===== src/rtl/spi_apb_pkg.sv =====
// rtl/spi_apb_pkg.sv - shared types, status bit indices and frame geometry for the SPI-to-APB bridge
// Contents: apb_state_e (APB FSM encoding), STAT_* status bit positions,
//           cmd_width()/frame_len() constant functions for the SPI frame layout.
package spi_apb_pkg;

  typedef enum logic [1:0] {
    ST_IDLE   = 2'd0,
    ST_SETUP  = 2'd1,
    ST_ACCESS = 2'd2
  } apb_state_e;

  localparam int STAT_OVERRUN   = 3;
  localparam int STAT_SLVERR    = 2;
  localparam int STAT_TIMEOUT   = 1;
  localparam int STAT_FRAME_ERR = 0;

  // Command field: {rw, bank, addr}
  function automatic int cmd_width(input int bank_num, input int addr_width);
    return 1 + $clog2(bank_num) + addr_width;
  endfunction

  function automatic int frame_len(input int bank_num, input int addr_width, input int data_width);
    return cmd_width(bank_num, addr_width) + data_width;
  endfunction

endpackage


===== src/rtl/spi_slave_shifter.sv =====
// rtl/spi_slave_shifter.sv - oversampling SPI mode-0 slave front end (sync, edge detect, shift registers)
// Ports: pclk/reset        - system clock, synchronous active-high reset
//        sclk/ss/mosi/miso - SPI pins (ss active-low)
//        status/rdata      - word returned on MISO, loaded at ss fall
//        frame_start       - ss fall pulse (flags are read-to-clear on it)
//        cmd_done/cmd      - pulse once CMD_WIDTH bits arrived, with captured command
//        frame_end/frame_len_ok/data - pulse after ss rise on a frame carrying a command
module spi_slave_shifter #(
  parameter int DATA_WIDTH = 8,
  parameter int CMD_WIDTH  = 5,
  parameter int FRAME      = 13
) (
  input  logic                  pclk,
  input  logic                  reset,
  input  logic                  sclk,
  input  logic                  ss,
  input  logic                  mosi,
  input  logic [3:0]            status,
  input  logic [DATA_WIDTH-1:0] rdata,
  output logic                  miso,
  output logic                  frame_start,
  output logic                  cmd_done,
  output logic                  frame_end,
  output logic                  frame_len_ok,
  output logic [CMD_WIDTH-1:0]  cmd,
  output logic [DATA_WIDTH-1:0] data
);

  // Saturating counter wide enough to tell an over-long frame from an exact one.
  localparam int CNT_W = $clog2(FRAME + 2);
  localparam logic [CNT_W-1:0] CNT_MAX = '1;
  // Sync vectors are {sclk, ss, mosi}; ss resets high so no phantom frame is seen.
  localparam logic [2:0] SYNC_RST = 3'b010;

  logic [2:0]            sync1_q, sync1_d, sync2_q, sync2_d, prev_q, prev_d;
  logic [CNT_W-1:0]      cnt_q, cnt_d;
  logic [FRAME-1:0]      sin_q, sin_d, sout_q, sout_d, sout_load;
  logic [CMD_WIDTH-1:0]  cmd_q, cmd_d;
  logic [DATA_WIDTH-1:0] data_q, data_d;
  logic                  cmd_done_q, cmd_done_d, cmd_valid_q, cmd_valid_d;
  logic                  frame_end_q, frame_end_d, len_ok_q, len_ok_d;
  logic                  sclk_rise, sclk_fall, ss_fall, ss_rise, ss_low, mosi_s;

  assign sclk_rise = sync2_q[2] & ~prev_q[2];
  assign sclk_fall = ~sync2_q[2] & prev_q[2];
  assign ss_fall   = ~sync2_q[1] & prev_q[1];
  assign ss_rise   = sync2_q[1] & ~prev_q[1];
  assign ss_low    = ~sync2_q[1];
  assign mosi_s    = sync2_q[0];

  always_comb begin
    sync1_d     = {sclk, ss, mosi};
    sync2_d     = sync1_q;
    prev_d      = sync2_q;
    cnt_d       = cnt_q;
    sin_d       = sin_q;
    sout_d      = sout_q;
    cmd_d       = cmd_q;
    data_d      = data_q;
    cmd_done_d  = 1'b0;
    cmd_valid_d = cmd_valid_q;
    frame_end_d = 1'b0;
    len_ok_d    = len_ok_q;

    sout_load                  = '0;
    sout_load[FRAME-1 -: 4]    = status;
    sout_load[DATA_WIDTH-1:0]  = rdata;

    if (ss_fall) begin
      cnt_d       = '0;
      cmd_valid_d = 1'b0;
      sout_d      = sout_load;
    end else if (ss_low) begin
      if (sclk_rise) begin
        sin_d = {sin_q[FRAME-2:0], mosi_s};
        if (cnt_q != CNT_MAX) cnt_d = cnt_q + 1'b1;
        if (cnt_q == CNT_W'(CMD_WIDTH - 1)) begin
          cmd_d       = sin_d[CMD_WIDTH-1:0];
          cmd_done_d  = 1'b1;
          cmd_valid_d = 1'b1;
        end
      end
      if (sclk_fall) sout_d = {sout_q[FRAME-2:0], 1'b0};
    end

    // Frames too short to carry a command are ignored entirely.
    if (ss_rise) begin
      frame_end_d = cmd_valid_q;
      len_ok_d    = (cnt_q == CNT_W'(FRAME));
      data_d      = sin_q[DATA_WIDTH-1:0];
    end
  end

  always_ff @(posedge pclk) begin
    if (reset) begin
      sync1_q     <= SYNC_RST;
      sync2_q     <= SYNC_RST;
      prev_q      <= SYNC_RST;
      cnt_q       <= '0;
      sin_q       <= '0;
      sout_q      <= '0;
      cmd_q       <= '0;
      data_q      <= '0;
      cmd_done_q  <= 1'b0;
      cmd_valid_q <= 1'b0;
      frame_end_q <= 1'b0;
      len_ok_q    <= 1'b0;
    end else begin
      sync1_q     <= sync1_d;
      sync2_q     <= sync2_d;
      prev_q      <= prev_d;
      cnt_q       <= cnt_d;
      sin_q       <= sin_d;
      sout_q      <= sout_d;
      cmd_q       <= cmd_d;
      data_q      <= data_d;
      cmd_done_q  <= cmd_done_d;
      cmd_valid_q <= cmd_valid_d;
      frame_end_q <= frame_end_d;
      len_ok_q    <= len_ok_d;
    end
  end

  assign miso         = ss_low & sout_q[FRAME-1];
  assign frame_start  = ss_fall;
  assign cmd_done     = cmd_done_q;
  assign frame_end    = frame_end_q;
  assign frame_len_ok = len_ok_q;
  assign cmd          = cmd_q;
  assign data         = data_q;

endmodule


===== src/rtl/spi_apb_master.sv =====
// rtl/spi_apb_master.sv - SPI-to-APB3 bridge: one SPI frame becomes one APB transfer
// Ports: pclk/reset         - system/APB clock, synchronous active-high reset
//        sclk/ss/mosi/miso  - SPI mode-0 slave pins (ss active-low)
//        b_paddr/b_psel/b_penable/b_pwrite/b_pwdata - APB3 request side
//        b_prdata/b_pready/b_pslverr                - APB3 response side
module spi_apb_master
  import spi_apb_pkg::*;
#(
  parameter int DATA_WIDTH     = 8,
  parameter int ADDR_WIDTH     = 3,
  parameter int BANK_NUM       = 2,
  parameter int TIMEOUT_CYCLES = 16
) (
  input  logic                  pclk,
  input  logic                  reset,
  input  logic                  sclk,
  input  logic                  ss,
  input  logic                  mosi,
  output logic                  miso,
  output logic [ADDR_WIDTH-1:0] b_paddr,
  output logic [BANK_NUM-1:0]   b_psel,
  output logic                  b_penable,
  output logic                  b_pwrite,
  output logic [DATA_WIDTH-1:0] b_pwdata,
  input  logic [DATA_WIDTH-1:0] b_prdata,
  input  logic                  b_pready,
  input  logic                  b_pslverr
);

  localparam int BANK_W    = $clog2(BANK_NUM);
  localparam int CMD_WIDTH = cmd_width(BANK_NUM, ADDR_WIDTH);
  localparam int FRAME     = frame_len(BANK_NUM, ADDR_WIDTH, DATA_WIDTH);
  localparam int WAIT_W    = $clog2(TIMEOUT_CYCLES);

  logic [CMD_WIDTH-1:0]  cmd;
  logic [DATA_WIDTH-1:0] wr_data;
  logic                  frame_start, cmd_done, frame_end, frame_len_ok;

  apb_state_e            state_q, state_d;
  logic [ADDR_WIDTH-1:0] paddr_q, paddr_d;
  logic [BANK_NUM-1:0]   psel_q, psel_d;
  logic                  penable_q, penable_d, pwrite_q, pwrite_d;
  logic [DATA_WIDTH-1:0] pwdata_q, pwdata_d, rdata_q, rdata_d;
  logic [3:0]            status_q, status_d;
  logic [WAIT_W-1:0]     wait_q, wait_d;

  logic                  cmd_rw, bank_bad, launch;
  logic [BANK_W-1:0]     cmd_bank;
  logic [ADDR_WIDTH-1:0] cmd_addr;

  spi_slave_shifter #(
    .DATA_WIDTH (DATA_WIDTH),
    .CMD_WIDTH  (CMD_WIDTH),
    .FRAME      (FRAME)
  ) u_shifter (
    .pclk         (pclk),
    .reset        (reset),
    .sclk         (sclk),
    .ss           (ss),
    .mosi         (mosi),
    .status       (status_q),
    .rdata        (rdata_q),
    .miso         (miso),
    .frame_start  (frame_start),
    .cmd_done     (cmd_done),
    .frame_end    (frame_end),
    .frame_len_ok (frame_len_ok),
    .cmd          (cmd),
    .data         (wr_data)
  );

  assign cmd_rw   = cmd[CMD_WIDTH-1];
  assign cmd_bank = cmd[CMD_WIDTH-2 -: BANK_W];
  assign cmd_addr = cmd[ADDR_WIDTH-1:0];
  assign bank_bad = (int'(cmd_bank) >= BANK_NUM);
  // Reads go out as soon as the command is in; writes wait for a complete frame.
  assign launch   = (cmd_done && !cmd_rw) || (frame_end && cmd_rw && frame_len_ok);

  always_comb begin
    state_d   = state_q;
    paddr_d   = paddr_q;
    psel_d    = psel_q;
    penable_d = penable_q;
    pwrite_d  = pwrite_q;
    pwdata_d  = pwdata_q;
    rdata_d   = rdata_q;
    wait_d    = wait_q;
    // Read-to-clear happens first so an event in the same cycle survives.
    status_d  = frame_start ? 4'b0000 : status_q;

    if (frame_end && cmd_rw && !frame_len_ok) status_d[STAT_FRAME_ERR] = 1'b1;
    if (launch && state_q != ST_IDLE) status_d[STAT_OVERRUN] = 1'b1;

    case (state_q)
      ST_IDLE: begin
        if (launch) begin
          if (bank_bad) begin
            status_d[STAT_SLVERR] = 1'b1;
            if (!cmd_rw) rdata_d = '1;
          end else begin
            state_d  = ST_SETUP;
            paddr_d  = cmd_addr;
            pwrite_d = cmd_rw;
            pwdata_d = wr_data;
            psel_d   = BANK_NUM'(1) << cmd_bank;
          end
        end
      end
      ST_SETUP: begin
        state_d   = ST_ACCESS;
        penable_d = 1'b1;
        wait_d    = '0;
      end
      ST_ACCESS: begin
        if (b_pready) begin
          state_d   = ST_IDLE;
          psel_d    = '0;
          penable_d = 1'b0;
          if (!pwrite_q) rdata_d = b_prdata;
          if (b_pslverr) status_d[STAT_SLVERR] = 1'b1;
        end else if (wait_q == WAIT_W'(TIMEOUT_CYCLES - 1)) begin
          state_d   = ST_IDLE;
          psel_d    = '0;
          penable_d = 1'b0;
          status_d[STAT_TIMEOUT] = 1'b1;
          if (!pwrite_q) rdata_d = '1;
        end else begin
          wait_d = wait_q + 1'b1;
        end
      end
      default: state_d = ST_IDLE;
    endcase
  end

  always_ff @(posedge pclk) begin
    if (reset) begin
      state_q   <= ST_IDLE;
      paddr_q   <= '0;
      psel_q    <= '0;
      penable_q <= 1'b0;
      pwrite_q  <= 1'b0;
      pwdata_q  <= '0;
      rdata_q   <= '0;
      status_q  <= '0;
      wait_q    <= '0;
    end else begin
      state_q   <= state_d;
      paddr_q   <= paddr_d;
      psel_q    <= psel_d;
      penable_q <= penable_d;
      pwrite_q  <= pwrite_d;
      pwdata_q  <= pwdata_d;
      rdata_q   <= rdata_d;
      status_q  <= status_d;
      wait_q    <= wait_d;
    end
  end

  assign b_paddr   = paddr_q;
  assign b_psel    = psel_q;
  assign b_penable = penable_q;
  assign b_pwrite  = pwrite_q;
  assign b_pwdata  = pwdata_q;

endmodule

===== config.mk =====
export PLATFORM = asap7
export DESIGN_NAME = spi_apb_master
export DESIGN_NICKNAME = d
export VERILOG_FILES = /design/src/rtl/spi_apb_pkg.sv /design/src/rtl/spi_slave_shifter.sv /design/src/rtl/spi_apb_master.sv
export SDC_FILE = /design/constraint.sdc
export NUM_CORES = 1
export LEC_CHECK = 0
export ABC_AREA = 0
export BUFFER_PORTS_ARGS = -buffer_cell BUFx2_ASAP7_75t_R
export CAP_MARGIN = 20
export CORE_MARGIN = 1
export CORE_UTILIZATION = 50
export CORNER = WC
export DETAILED_ROUTE_END_ITERATION = 8
export PLACE_DENSITY = 0.73
export SLEW_MARGIN = 10
export SYNTH_ARGS = -nofsm -noshare
export SYNTH_HDL_FRONTEND = slang
export SYNTH_HIERARCHICAL = 1
export SYNTH_MINIMUM_KEEP_SIZE = 0
export SYNTH_SLANG_ARGS = --single-unit

===== constraint.sdc =====
# times in ps, capacitances in fF
create_clock -name pclk -period 320 [get_ports pclk]
set_clock_uncertainty 10 [all_clocks]
set_input_delay 32 -clock pclk [delete_from_list [all_inputs] [get_ports pclk]]
set_output_delay 32 -clock pclk [all_outputs]
set_load 10 [all_outputs]

======== Word-level counts from Yosys, hierarchy flattened ========
Index checks and enable logic that the tools add are counted.
word-level totals
  bits in registers ....................... 84
  bits of input ports ..................... 15
  logic and storage cells ................. 111
operators by class
  add/subtract/negate cells ............... 2
  eq/ne operators ......................... 11
  shift operators ......................... 1
  multiplexer cells ....................... 29
  bitwise logic cells ..................... 13
  reductions and logical operators ........ 31
operators by type and width
  cell                                                                   count
  13-bit 2-to-1 mux                                                      3
  8-bit 2-to-1 mux                                                       4
  3-bit AND reduction                                                    6
  2-bit nonzero test                                                     7
  4-bit 2-to-1 mux                                                       3
  1-bit 2-to-1 mux                                                       11
  2-bit AND reduction                                                    5
  4-bit by 1-bit adder with 4-bit output, second input constant          2
  4-bit equality test, second input constant                             2
  2-bit 2-to-1 mux                                                       4
  2-bit != test, second input constant                                   4
  1-bit NOT                                                              8
  4-bit one-hot mux with 2 select lines                                  1
  2-bit one-hot mux with 3 select lines                                  1
  1-bit AND                                                              5
  1-bit logical AND                                                      5
  4-bit by 3-bit equality test with 1-bit output, second input constant  1
  4-bit != test, second input constant                                   1
  2-bit one-hot mux with 2 select lines                                  1
  4-bit AND reduction                                                    1
  2-bit OR reduction                                                     2
  4-bit OR reduction                                                     1
  3-bit != test, second input constant                                   1
  2-bit by 1-bit equality test with 1-bit output, second input constant  1
  other kinds (6)                                                        7

======== Longest topological paths before layout ========
Gate-level depths: netlist (run 1).
  depth in word-level cells ............... 6
  gate-level depth with buffers ........... 8
  gate-level depth less buffers ........... 5

======== Modules after synthesis ========
Netlist (run 1), hierarchy kept.
modules (own cells, without submodules)
  module             times used  cells each  area each (um^2)
  spi_slave_shifter  1           247         32.105
  spi_apb_master     1           183         23.780

======== Least setup slack after synthesis (run 1) ========
No wires, ideal clock.
  path kind ............................... flip-flop to flip-flop
  start point ............................. register u_shifter.cmd_q[4], in the netlist u_shifter/cmd[4]
  end point ............................... register pwrite_q, in the netlist b_pwrite
  arrival time ............................ 327.6 ps
  setup slack ............................. -44.4 ps
  cell stages (with the launch flop) ...... 9
  buffers on the path ..................... 3
  period minus slack after synthesis ...... 364.4 ps
  cell sequence ........................... DFFHQNx1 > INVx1 > AND3x1 > AO21x1 > BUFx6f > BUFx12f > AO21x1 > OA211x2 > BUFx6f
on the way
  cells in the longest elaborated chain, start to end .. 4
ends and longest elaborated chain
  what                                                  line                      text
  start, declared                                       spi_slave_shifter.sv:38   logic [CMD_WIDTH-1:0] cmd_q, cmd_d;
  start signal, assigned                                spi_slave_shifter.sv:115  cmd_q <= cmd_d;
  1-bit zero test or 1-bit logical AND (tied branches)  n/a
  1-bit logical AND                                     spi_apb_master.sv:77      assign launch = (cmd_done && !cmd_rw) || (frame_end && cmd_rw && frame_len_ok);
  1-bit logical OR                                      spi_apb_master.sv:77
  2-bit AND reduction (no source line)                  n/a
  end signal, assigned                                  spi_apb_master.sv:151     pwrite_q <= pwrite_d;
  end, declared                                         spi_apb_master.sv:42      logic penable_q, penable_d, pwrite_q, pwrite_d;
Several ways; a longest one is shown, not always the timed one.
A chain may end at the register's enable or synchronous reset.

======== Worst setup path after layout (run 1) ========
  start point ............................. register u_shifter.sync2_q[1], in the netlist u_shifter/prev_d[1]
  end point ............................... register u_shifter.cnt_q[2]
on the way
  cells in the longest elaborated chain, start to end .. 3
ends and longest elaborated chain
  what                                 line                      text
  start, declared                      spi_slave_shifter.sv:35   logic [2:0] sync1_q, sync1_d, sync2_q, sync2_d, prev_q, prev_d;
  start signal, assigned               spi_slave_shifter.sv:110  sync2_q <= sync2_d;
  1-bit NOT (no source line) *         n/a
  1-bit AND                            spi_slave_shifter.sv:46   assign ss_fall = ~sync2_q[1] & prev_q[1];
  2-bit OR reduction (no source line)  n/a
  end signal, assigned                 spi_slave_shifter.sv:112  cnt_q <= cnt_d;
  end, declared                        spi_slave_shifter.sv:36   logic [CNT_W-1:0] cnt_q, cnt_d;
Mark *: on every way between the ends. The rest lies on a longest branch, timed or not.

==> results of run 1 <==
[power by group through the flow]
stage | combinational, mW | clock, mW | sequential [mW]
CTS | 0.0261 | 0.190 | 0.244
detailed placement | 0.0174 | 0 | 0.254
finish | 0.0285 | 0.188 | 0.244
global placement | 0.0173 | 0 | 0.254
floorplan | 0.0135 | 0 | 0.254
global route | 0.0297 | 0.198 | 0.244
[metal layers]
layer	up-vias	share of wire, %	wire length (um)
M4	33	7.6	74
M7	-	0	0
M1	1542	-	-
M6	0	0	0
M2	1980	39	376
M5	0	2.5	24
M3	181	51	498
[cell usage in the layout, fill, tap and decap left out, types with 2 or more instances in the layout]
master    count
AND4x1        5
OR3x2         2
AOI211x1      7
BUFx10        3
OA211x2      30
OR3x1         4
AND3x1       11
AOI221x1      8
OA21x2        3
NOR2x1       10
INVx3         2
INVx2         5
BUFx6f       23
OAI21x1       2
AOI21x1       4
OR4x1         5
BUFx12f       3
BUFx24        2
AND4x2        2
BUFx3        11
BUFx4f        4
DFFHQNx1     83
NAND2x1      38
AND2x2        8
INVx1        75
OR2x2         2
NAND2x2       8
NOR2x2        2
AO21x1       24
AO32x1       14
NAND3x2       3
AND2x4        5
OR5x1         2
AND3x2        2
BUFx2        97
[flip-flops by register name (all words and copies together) (netlist names), 2 cells and up]
register / flops
u_shifter/data: 8
wait_q: 4
u_shifter/prev_d: 3
u_shifter/sout_q: 13
state_q: 2
rdata_q: 8
u_shifter/prev_q: 2
u_shifter/sync1_q: 3
status_q: 4
b_paddr: 3
u_shifter/cnt_q: 4
u_shifter/cmd: 5
b_psel: 2
u_shifter/sin_q: 8
b_pwdata: 8
[synth_stat cells (4+ instances only)]
cell and count:
BUFx6f 18, NOR2x1 12, AOI21x1 4, AND3x1 14
OR3x1 4, OR4x1 5, DFFHQNx1 83, AO32x1 14
BUFx2 32, INVx1 79, AO21x1 25, AND2x2 11
NAND2x1 45, OA211x2 30, AOI221x1 8, AND4x1 5
BUFx3 9, AOI211x1 7
[cell type report]
type,instances,area (um^2),share of cell area (%)
clock buffer,14,2.14,3.17
multi-input combinational,206,23.2,34.4
inverter,81,3.65,5.39
tap,76,2.22,3.28
clock inverter,2,0.175,0.259
timing repair buffer,129,12.0,17.7
sequential,83,24.2,35.8
[critical path: stages (launching register included)]
cell and delay, ps:
DFFHQNx1 102, INVx2 21, BUFx3 31, BUFx6f 29
OR5x1 85, NAND2x1 23, OA211x2 42
[worst max-delay path by stage]
stage,start,depth (start not counted),endpoint,slack [ps]
final,u_shifter/prev_d[1],6,u_shifter/cnt_q[2],-47
after detailed placement,u_shifter/prev_d[1],4,u_shifter/sout_q[8],-20
after global routing,u_shifter/prev_d[1],6,u_shifter/cnt_q[2],-50
after CTS,u_shifter/prev_d[1],4,miso,-33
after global placement,u_shifter/prev_d[1],4,u_shifter/sout_q[8],-18
after floorplan,u_shifter/cmd[4],8,b_pwrite,-40
[kinds of logic after synthesis]
kind of cell,count (synthesis)
buffers and inverters,143
and+or+nand+nor,109
AOI/OAI and AO/OA,95
DFF,83
[per-stage QoR]
| stage | power (mW) | cells | instance area [um^2] |
|---|---|---|---|
| floorplan | 0.267 | 430 | 56.4 |
| global placement | 0.271 | 514 | 57.4 |
| detailed placement | 0.271 | 514 | 57.4 |
| CTS | 0.460 | 581 | 65.1 |
| global route | 0.471 | 591 | 67.6 |
| finish | 0.460 | 591 | 67.6 |
[repair_timing]
| action | in CTS | in global routing |
|---|---|---|
| endpoints found under the hold margin | 26 | 0 |
| pin swaps | 12 | 24 |
| cloned | 6 | 0 |
| gates resized for setup | 44 | 54 |
| hold buffers | 40 | 0 |
| endpoints found under the setup margin | 67 | 84 |
| setup buffers | 5 | 11 |
==> impl_results.md, run 1 <==
- Slew margin rel.: 66.5%
- Final design utilization: 62.6%
- Ports: 31
- FF-to-FF setup slack: -47 ps
- R2r startpoint: u_shifter/prev_d[1]
- Routed Antenna Nets: 0
- R2R cell count: 6
- M2 Use GR: 16.0%
- Share of layout cells above drive strength 1: 43.3%
- M3 Use GR: 15.3%
- Seq pwr share: 52.9%
- Area Growth Syn to Fin: 21.0%
- Worst-path fanout max: 5
- GRT Util Overall: 7.48%
- Hold depth: 4
- Die area: 158 um^2
- Row count: 38
- Hold Fails Final Rpt: 0
- Internal power: 0.362 mW
- Complex-gate fraction of the synthesized area: 20.7%
- Post-route minimum period: 367 ps
- Top-area cell type share of the netlist area: 43.3%
- Crit Path Class: reg -> reg
- Die H: 12.6 um
- Global-route layer with the greatest usage: M2
- WP data required: 390 ps
- Final worst slack: -46.5 ps
- Layout net count: 525
- Clock Latency Late Sink: 104 ps
- Clk pwr share: 40.9%
- Yosys warns: 33
- FF+latch count, synth: 83
- XOR/XNOR Fraction of Synth Area: 0%
- Psw: 0.0974 mW
- Fin crit share: 115%
- Hold Crit Class: in -> reg
- Switching Share: 21.2%
- Root Driver: BUFx2
- Diodes inserted: 0
- Pin count of the biggest net entering global routing: 26
- Core area: 108 um^2
- Simple-Gate Fraction of Synth Area: 18.2%
- Reg-to-reg endpoint: u_shifter/cnt_q[2]
- Failing checks: negative setup slack
- CTS tree: built
- Crit end category: flop
- Dpl hpwl: 604 um
- Min-delay src: b_pready
- I/O Buffers: 30
- Avg Cell Area, Syn: 0.130 um^2
- # setup viols final: 59
- Per-cell routed wire length: 1.65 um
- Via Count: 3,736
- Clock slew at reported path FFs: 67 ps
- WHS Endpoint: wait_q[3]
- H-tree depth: 3
- Peak Freq: 2730 MHz
- Syn_nets: 445
- Vias in the first global route: 3,568
- Main synth FF type: DFFHQNx1
- Comb pwr share: 6.2%
- TritonCTS Sinks: 83
- Ys async rst share: 0%
- Routed wire length: 974 um
- Via-per-instance ratio: 6.32
- Sequential element share of the synthesized area: 43.3%
- Status: finished with violations
- CP arrival: 437 ps
- Post-synthesis adder-cell area fraction: 0%
- DRC viols: 0
- Grt M4 use: 2.51%
- Worst slack, placed: -20.2 ps
- Cell accounting for the most synthesized area: DFFHQNx1
- Clock buffer count from CTS: 9
- RSZ-0062 raised after global routing: yes
- Clock buffer depth: 2
- Post-Syn Area: 55.9 um^2
- Initial Utilization: 51.7%
- Netlist cell types: 32
- Placer Congestion: 0.512
- Max-Cap Viols: 0
- Tightest Pin Transition: 107 ps
- Startpoint class of the critical path: flop
- Sum of negative setup slack: -1385 ps
- Fill cell count: 516
- Largest cells by area after synthesis: DFFHQNx1 (43%), NAND2x1 (7.0%), OA211x2 (6.3%)
- Cells after Synth: 430
- Die Width: 12.6 um
- DRT Pass-1 Iters: 4
- First-pass GRT wire length: 1560 um
- Power Dens Cells: 6810 mW/mm^2
- DRT iter0 DRCs: 108
- Max Slew Vio Count: 0
- Final hold slack: 7.52 ps
- Static Leak: 1000 nW
- GRT overflow: 0
- Largest family of logic cells by synthesized area: compound AO/OA/AOI/OAI gates
- Worst vdd ir: 4.62 mV
No activity file was read; power rests on OpenSTA's default activity.
==> run 2: changes to the inputs <==
==> constraint.sdc (replaced) <==
# times in ps, capacitances in fF
create_clock -name pclk -period 320 [get_ports pclk]
set_clock_uncertainty 10 [all_clocks]
set_input_delay 64 -clock pclk [delete_from_list [all_inputs] [get_ports pclk]]
set_output_delay 64 -clock pclk [all_outputs]
set_load 10 [all_outputs]
==> impl_results.md, run 2 (same netlist as run 1, synthesis figures left out) <==
- Clk pwr share: 29.5% (was 40.9%)
- DRC viols: 0 (unchanged)
- Static Leak: 975 nW (was 1000 nW)
- Sum of negative setup slack: -1172 ps (was -1385 ps)
- Slew margin rel.: 67.2% (was 66.5%)
- Internal power: 0.286 mW (was 0.362 mW)
- Share of layout cells above drive strength 1: 41.8% (was 43.3%)
- Fill cell count: 532 (was 516)
- Initial Utilization: 51.7% (unchanged)
- Failing checks: negative setup slack (unchanged)
- Die Width: 12.6 um (unchanged)
- Largest register FFs: 13 (unchanged)
- Startpoint class of the critical path: flop (unchanged)
- Per-cell routed wire length: 1.54 um (was 1.65 um)
- Pin count of the biggest net entering global routing: 26 (unchanged)
- Reg area: 24.2 um^2 (unchanged)
- Placer Congestion: 0.528 (was 0.512)
- Tightest Pin Transition: 105 ps (was 107 ps)
- Most frequent cells in the layout: BUFx2 (85), DFFHQNx1 (83), INVx1 (69), NAND2x1 (42), OA211x2 (30) (was BUFx2 (97), DFFHQNx1 (83), INVx1 (75), NAND2x1 (38), OA211x2 (30))
- GRT overflow: 0 (unchanged)
- Via-per-instance ratio: 6.26 (was 6.32)
- Clock Latency Late Sink: 99 ps (was 104 ps)
- Crit path cell chain: INVx2, BUFx3, NOR2x2, BUFx6f (was INVx2, BUFx3, BUFx6f, OR5x1, NAND2x1, OA211x2)
- Final worst slack: -54.8 ps (was -46.5 ps)
- R2r startpoint: u_shifter/prev_d[1] (unchanged)
- Power Dens Cells: 5800 mW/mm^2 (was 6810 mW/mm^2)
- Clock buffer depth: 2 (unchanged)
- Max-Cap Viols: 0 (unchanged)
- RSZ-0062 raised after global routing: yes (unchanged)
- FF-to-FF setup slack: -38 ps (was -47 ps)
- Min-delay src: b_prdata[3] (was b_pready)
- Die H: 12.6 um (unchanged)
- Layout net count: 512 (was 525)
- Clock buffer count from CTS: 9 (unchanged)
- Post-route minimum period: 375 ps (was 367 ps)
- CP max stage cell: DFFHQNx1 (unchanged)
- R2R cell count: 6 (unchanged)
- Routed wire length: 888 um (was 974 um)
- # setup viols final: 72 (was 59)
- Peak Freq: 2670 MHz (was 2730 MHz)
- Root Driver: BUFx2 (unchanged)
- Final hold slack: 6.46 ps (was 7.52 ps)
- Worst-path fanout max: 2 (was 5)
- Total power: 0.379 mW (was 0.460 mW)
- Fin crit share: 117% (was 115%)
- Switching Share: 24.4% (was 21.2%)
- Row count: 38 (unchanged)
- Die area: 158 um^2 (unchanged)
- DRT iter0 DRCs: 51 (was 108)
- Hold Crit Class: in -> reg (unchanged)
- Comb pwr share: 6.3% (was 6.2%)
- Crit Path Class: reg -> out (was reg -> reg)
- H-tree depth: 3 (unchanged)
- Diodes inserted: 0 (unchanged)
- Hold Fails Final Rpt: 0 (unchanged)
- Area of the multi-input gates: 23.1 um^2 (was 23.2 um^2)
- Hold depth: 4 (unchanged)
- Commonest non-fill, non-tap cell in the layout: BUFx2 (unchanged)
- CP arrival: 301 ps (was 437 ps)
- GRT Util Overall: 6.78% (was 7.48%)
- Status: finished with violations (unchanged)
- Max Slew Vio Count: 0 (unchanged)
- DRT Pass-1 Iters: 3 (was 4)
- Vias in the first global route: 3,260 (was 3,568)
- Largest Register: u_shifter/sout_q (unchanged)
- Worst path max stage delay: 98 ps (was 102 ps)
- Crit path from: u_shifter/prev_d[1] (unchanged)
- CTS tree: built (unchanged)
- Clock slew at reported path FFs: 62 ps (was 67 ps)
- Ports: 31 (unchanged)
- Area Growth Syn to Fin: 16.9% (was 21.0%)
- Seq pwr share: 64.2% (was 52.9%)
- Worst vdd ir: 3.22 mV (was 4.62 mV)
- Routed Antenna Nets: 0 (unchanged)
- Final design utilization: 60.4% (was 62.6%)
- Reg-to-reg endpoint: u_shifter/sout_q[5] (was u_shifter/cnt_q[2])
- Psw: 0.0924 mW (was 0.0974 mW)
- First-pass GRT wire length: 1430 um (was 1560 um)
- WHS Endpoint: rdata_q[3] (was wait_q[3])
- Core area: 108 um^2 (unchanged)
- TritonCTS Sinks: 83 (unchanged)
- I/O Buffers: 30 (unchanged)
- Crit end category: output pin (was flop)
- WP data required: 246 ps (was 390 ps)
- Dpl hpwl: 586 um (was 604 um)
- Via Count: 3,605 (was 3,736)
run 2: through the flow:
| step | instances | cell area (um^2) | setup slack, ps |
|---|---|---|---|
| floorplan | 430 | 56.5 | -39.9 |
| global placement | 510 | 57.3 | -14.7 |
| detailed placement | 510 | 57.3 | -20.2 |
| CTS | 562 | 63.6 | -60.3 |
| global route | 576 | 65.3 | -73.3 |
| finish | 576 | 65.3 | -54.8 |
run 2: layout make-up:
| type | count | share of cell area [%] |
|---|---|---|
| Timing Repair Buffer | 115 | 16.7 |
| Sequential cell | 83 | 37.1 |
| Inverter | 81 | 5.69 |
| Clock inverter | 4 | 0.514 |
| Tap cell | 76 | 3.39 |
| Multi-Input combinational cell | 207 | 35.4 |
| Clock buffer | 10 | 1.18 |
run 2: timing repair:
item | 4_1_cts | 5_1_grt
endpoints found under the setup margin | 79 | 82
pin swaps | 9 | 12
hold endpoints to repair | 11 | 4
setup buffers | 20 | 8
hold buffers | 14 | 4
cloned | 4 | 3
resized for setup | 77 | 18
run 2: power groups by stage:
| stage | Combinational [mW] | Sequential, mW | Clock (mW) |
|---|---|---|---|
| floorplan | 0.0135 | 0.254 | 0 |
| global placement | 0.0178 | 0.254 | 0 |
| detailed placement | 0.0180 | 0.254 | 0 |
| CTS | 0.0212 | 0.243 | 0.114 |
| global route | 0.0250 | 0.244 | 0.121 |
| finish | 0.0239 | 0.243 | 0.112 |
run 2: metal layers:
layer / global-route usage, % / wire, um / vias up
M1: - / - / 1516
M2: 15.7 / 365 / 1909
M3: 12.8 / 426 / 156
M4: 2.24 / 72 / 24
M5: 2.52 / 24 / 0
M6: 0 / 0 / 0
M7: 0 / 0 / -
run 2: worst max-delay path: cells and delay by family, from the launching register on:
family / cells / cell delay, ps
buf+inv: 3 / 88
simple gates: 1 / 15
flops: 1 / 98
run 2: worst max path at each step:
stage,to,slack (ps),cells past startpoint
6_report,miso,-55,4
5_1_grt,miso,-73,4
4_1_cts,miso,-60,4
3_5_place_dp,b_pwdata[0],-20,6
3_3_place_gp,b_pwdata[6],-15,6
2_1_floorplan,b_pwrite,-40,8
==> run 3: changes to the inputs <==
Settings changed: ABC_CLOCK_PERIOD_IN_PS set to 320, CORE_ASPECT_RATIO set to 0.75.
==> impl_results.md, run 3 (same netlist as run 1, synthesis figures left out) <==
- Status: finished with violations (unchanged)
- Failing checks: negative setup slack (unchanged)
- Clock buffer depth: 2 (unchanged)
- Share of layout cells above drive strength 1: 41.1% (was 41.8%)
- Worst slack, placed: -15.9 ps (was -20.2 ps)
- Layout net count: 502 (was 512)
- Area of the multi-input gates: 22.8 um^2 (was 23.1 um^2)
- Hold Fails Final Rpt: 0 (unchanged)
- RSZ-0062 raised after global routing: yes (unchanged)
- Startpoint class of the critical path: flop (unchanged)
- Peak Freq: 2770 MHz (was 2670 MHz)
- Most frequent cells in the layout: DFFHQNx1 (83), BUFx2 (75), INVx1 (66), NAND2x1 (41), OA211x2 (30) (was BUFx2 (85), DFFHQNx1 (83), INVx1 (69), NAND2x1 (42), OA211x2 (30))
- Final hold slack: 12.7 ps (was 6.46 ps)
- TritonCTS Sinks: 83 (unchanged)
- Via Count: 3,644 (was 3,605)
- Clock buffer count from CTS: 9 (unchanged)
- Sum of negative setup slack: -467 ps (was -1172 ps)
- Reg area: 24.2 um^2 (unchanged)
- DRT Pass-1 Iters: 4 (was 3)
- Largest Register: u_shifter/sout_q (unchanged)
- Post-Layout Cell Count: 558 (was 576)
- DRT M2 WL: 373 um (was 365 um)
- Largest register FFs: 13 (unchanged)
- Final worst slack: -40.4 ps (was -54.8 ps)
- Hold depth: 3 (was 4)
- Clock slew at reported path FFs: 36 ps (was 62 ps)
- Core area: 108 um^2 (about the same)
- Ports: 31 (unchanged)
- # setup viols final: 32 (was 72)
- WP data required: 246 ps (about the same)
- M4 WL: 87 um (was 72 um)
- Clock Latency Late Sink: 95 ps (was 99 ps)
- R2R cell count: 6 (unchanged)
- Fill cell count: 504 (was 532)
- Vias in the first global route: 3,322 (was 3,260)
- Worst-path fanout max: 2 (unchanged)
- Tightest Pin Transition: 104 ps (was 105 ps)
- Reg-to-reg endpoint: u_shifter/cnt_q[2] (was u_shifter/sout_q[5])
- DRC viols: 0 (unchanged)
- Power Dens Cells: 6590 mW/mm^2 (was 5800 mW/mm^2)
- Min-delay src: mosi (was b_prdata[3])
- Area Growth Syn to Fin: 15.8% (was 16.9%)
- Diodes inserted: 0 (unchanged)
- DRT iter0 DRCs: 97 (was 51)
- Max-Cap Viols: 0 (unchanged)
- Via-per-instance ratio: 6.53 (was 6.26)
- Die Width: 14.2 um (was 12.6 um)
- CTS tree: built (unchanged)
- FF-to-FF setup slack: -30 ps (was -38 ps)
- Placed insts: 506 (was 510)
- H-tree depth: 3 (unchanged)
- First-pass GRT wire length: 1460 um (was 1430 um)
- Static Leak: 969 nW (was 975 nW)
- Row count: 33 (was 38)
- Fin crit share: 113% (was 117%)
- R2r startpoint: u_shifter/prev_d[1] (unchanged)
- M3 WL post-DR: 420 um (was 426 um)
- Dpl hpwl: 608 um (was 586 um)
- WHS Endpoint: u_shifter/sync1_q[0] (was rdata_q[3])
- Slew margin rel.: 67.4% (was 67.2%)
- Max Slew Vio Count: 0 (unchanged)
- Routed wire length: 902 um (was 888 um)
- Root Driver: BUFx4 (was BUFx2)
- Die area: 158 um^2 (about the same)
- Routed Antenna Nets: 0 (unchanged)
- Hold Crit Class: in -> reg (unchanged)
- GRT overflow: 0 (unchanged)
- GRT Util Overall: 7.17% (was 6.78%)
- Placer Congestion: 0.569 (was 0.528)
- Crit end category: output pin (unchanged)
- Pin count of the biggest net entering global routing: 26 (unchanged)
- Die H: 11.2 um (was 12.6 um)
- Total power: 0.426 mW (was 0.379 mW)
- Initial Utilization: 51.6% (was 51.7%)
- Per-cell routed wire length: 1.62 um (was 1.54 um)
- Crit Path Class: reg -> out (unchanged)
- I/O Buffers: 30 (unchanged)
- Post-route minimum period: 360 ps (was 375 ps)
- CP arrival: 286 ps (was 301 ps)
- Worst vdd ir: 2.30 mV (was 3.22 mV)
- Commonest non-fill, non-tap cell in the layout: DFFHQNx1 (was BUFx2)
-- run 3: cell types whose count changed in the layout (fill, tap and decap cells not counted), sizes merged --
cell and change:
NAND2 -1, BUF -7
-- run 3: cell type report --
type / count / area share (%)
flip-flops and latches: 83 / 37.4
repair buffers: 106 / 15.5
inverters: 81 / 5.81
clock inverters: 4 / 0.563
clock buffers: 12 / 2.39
well taps: 66 / 2.97
multi-input cells: 206 / 35.3
-- run 3: per-stage QoR --
| stage | cell area [um^2] | util (%) |
|---|---|---|
| after global placement | 57.4 | 53.0 |
| after global routing | 64.7 | 59.8 |
| final | 64.7 | 59.8 |
| after detailed placement | 57.4 | 53.0 |
| after floorplan | 56.5 | - |
| after CTS | 62.6 | 57.8 |
-- run 3: worst max-delay path: stages (launching register included) --
cell and delay, ps:
DFFHQNx1 91, INVx2 20, BUFx3 30, NOR2x2 15
BUFx6f 38
-- run 3: timing repair --
action                                 CTS  global route
setup buffers                            8            12
gates resized for setup                 63            26
endpoints found under the hold margin   11             0
cloned                                   3             2
pin swaps                                2            21
setup endpoints to repair               39            71
hold buffers                            11             0
-- run 3: report_power, final --
| group | internal, mW | switching (mW) |
|---|---|---|
| logic | 0.0101 | 0.0110 |
| clock network | 0.0765 | 0.0844 |
| registers | 0.242 | 0.00104 |
| total | 0.329 | 0.0964 |
-- run 3: worst max path at each step --
stage	start	to	slack, ps	cells past startpoint
CTS	u_shifter/prev_d[1]	miso	-45	4
global route	u_shifter/prev_d[1]	miso	-53	4
finish	u_shifter/prev_d[1]	miso	-40	4
global placement	u_shifter/cmd[4]	b_paddr[0]	-11	6
detailed placement	u_shifter/cmd[4]	b_pwdata[1]	-16	6
floorplan	u_shifter/cmd[4]	b_pwrite	-40	8
-- run 3: metal layers --
metal	track usage, %	vias to the layer above	share of wire, %
M1	-	1496	-
M2	17.3	1938	41
M3	13.2	181	47
M4	2.64	29	9.6
M5	2.08	0	2.3
M6	0	0	0
M7	0	-	0
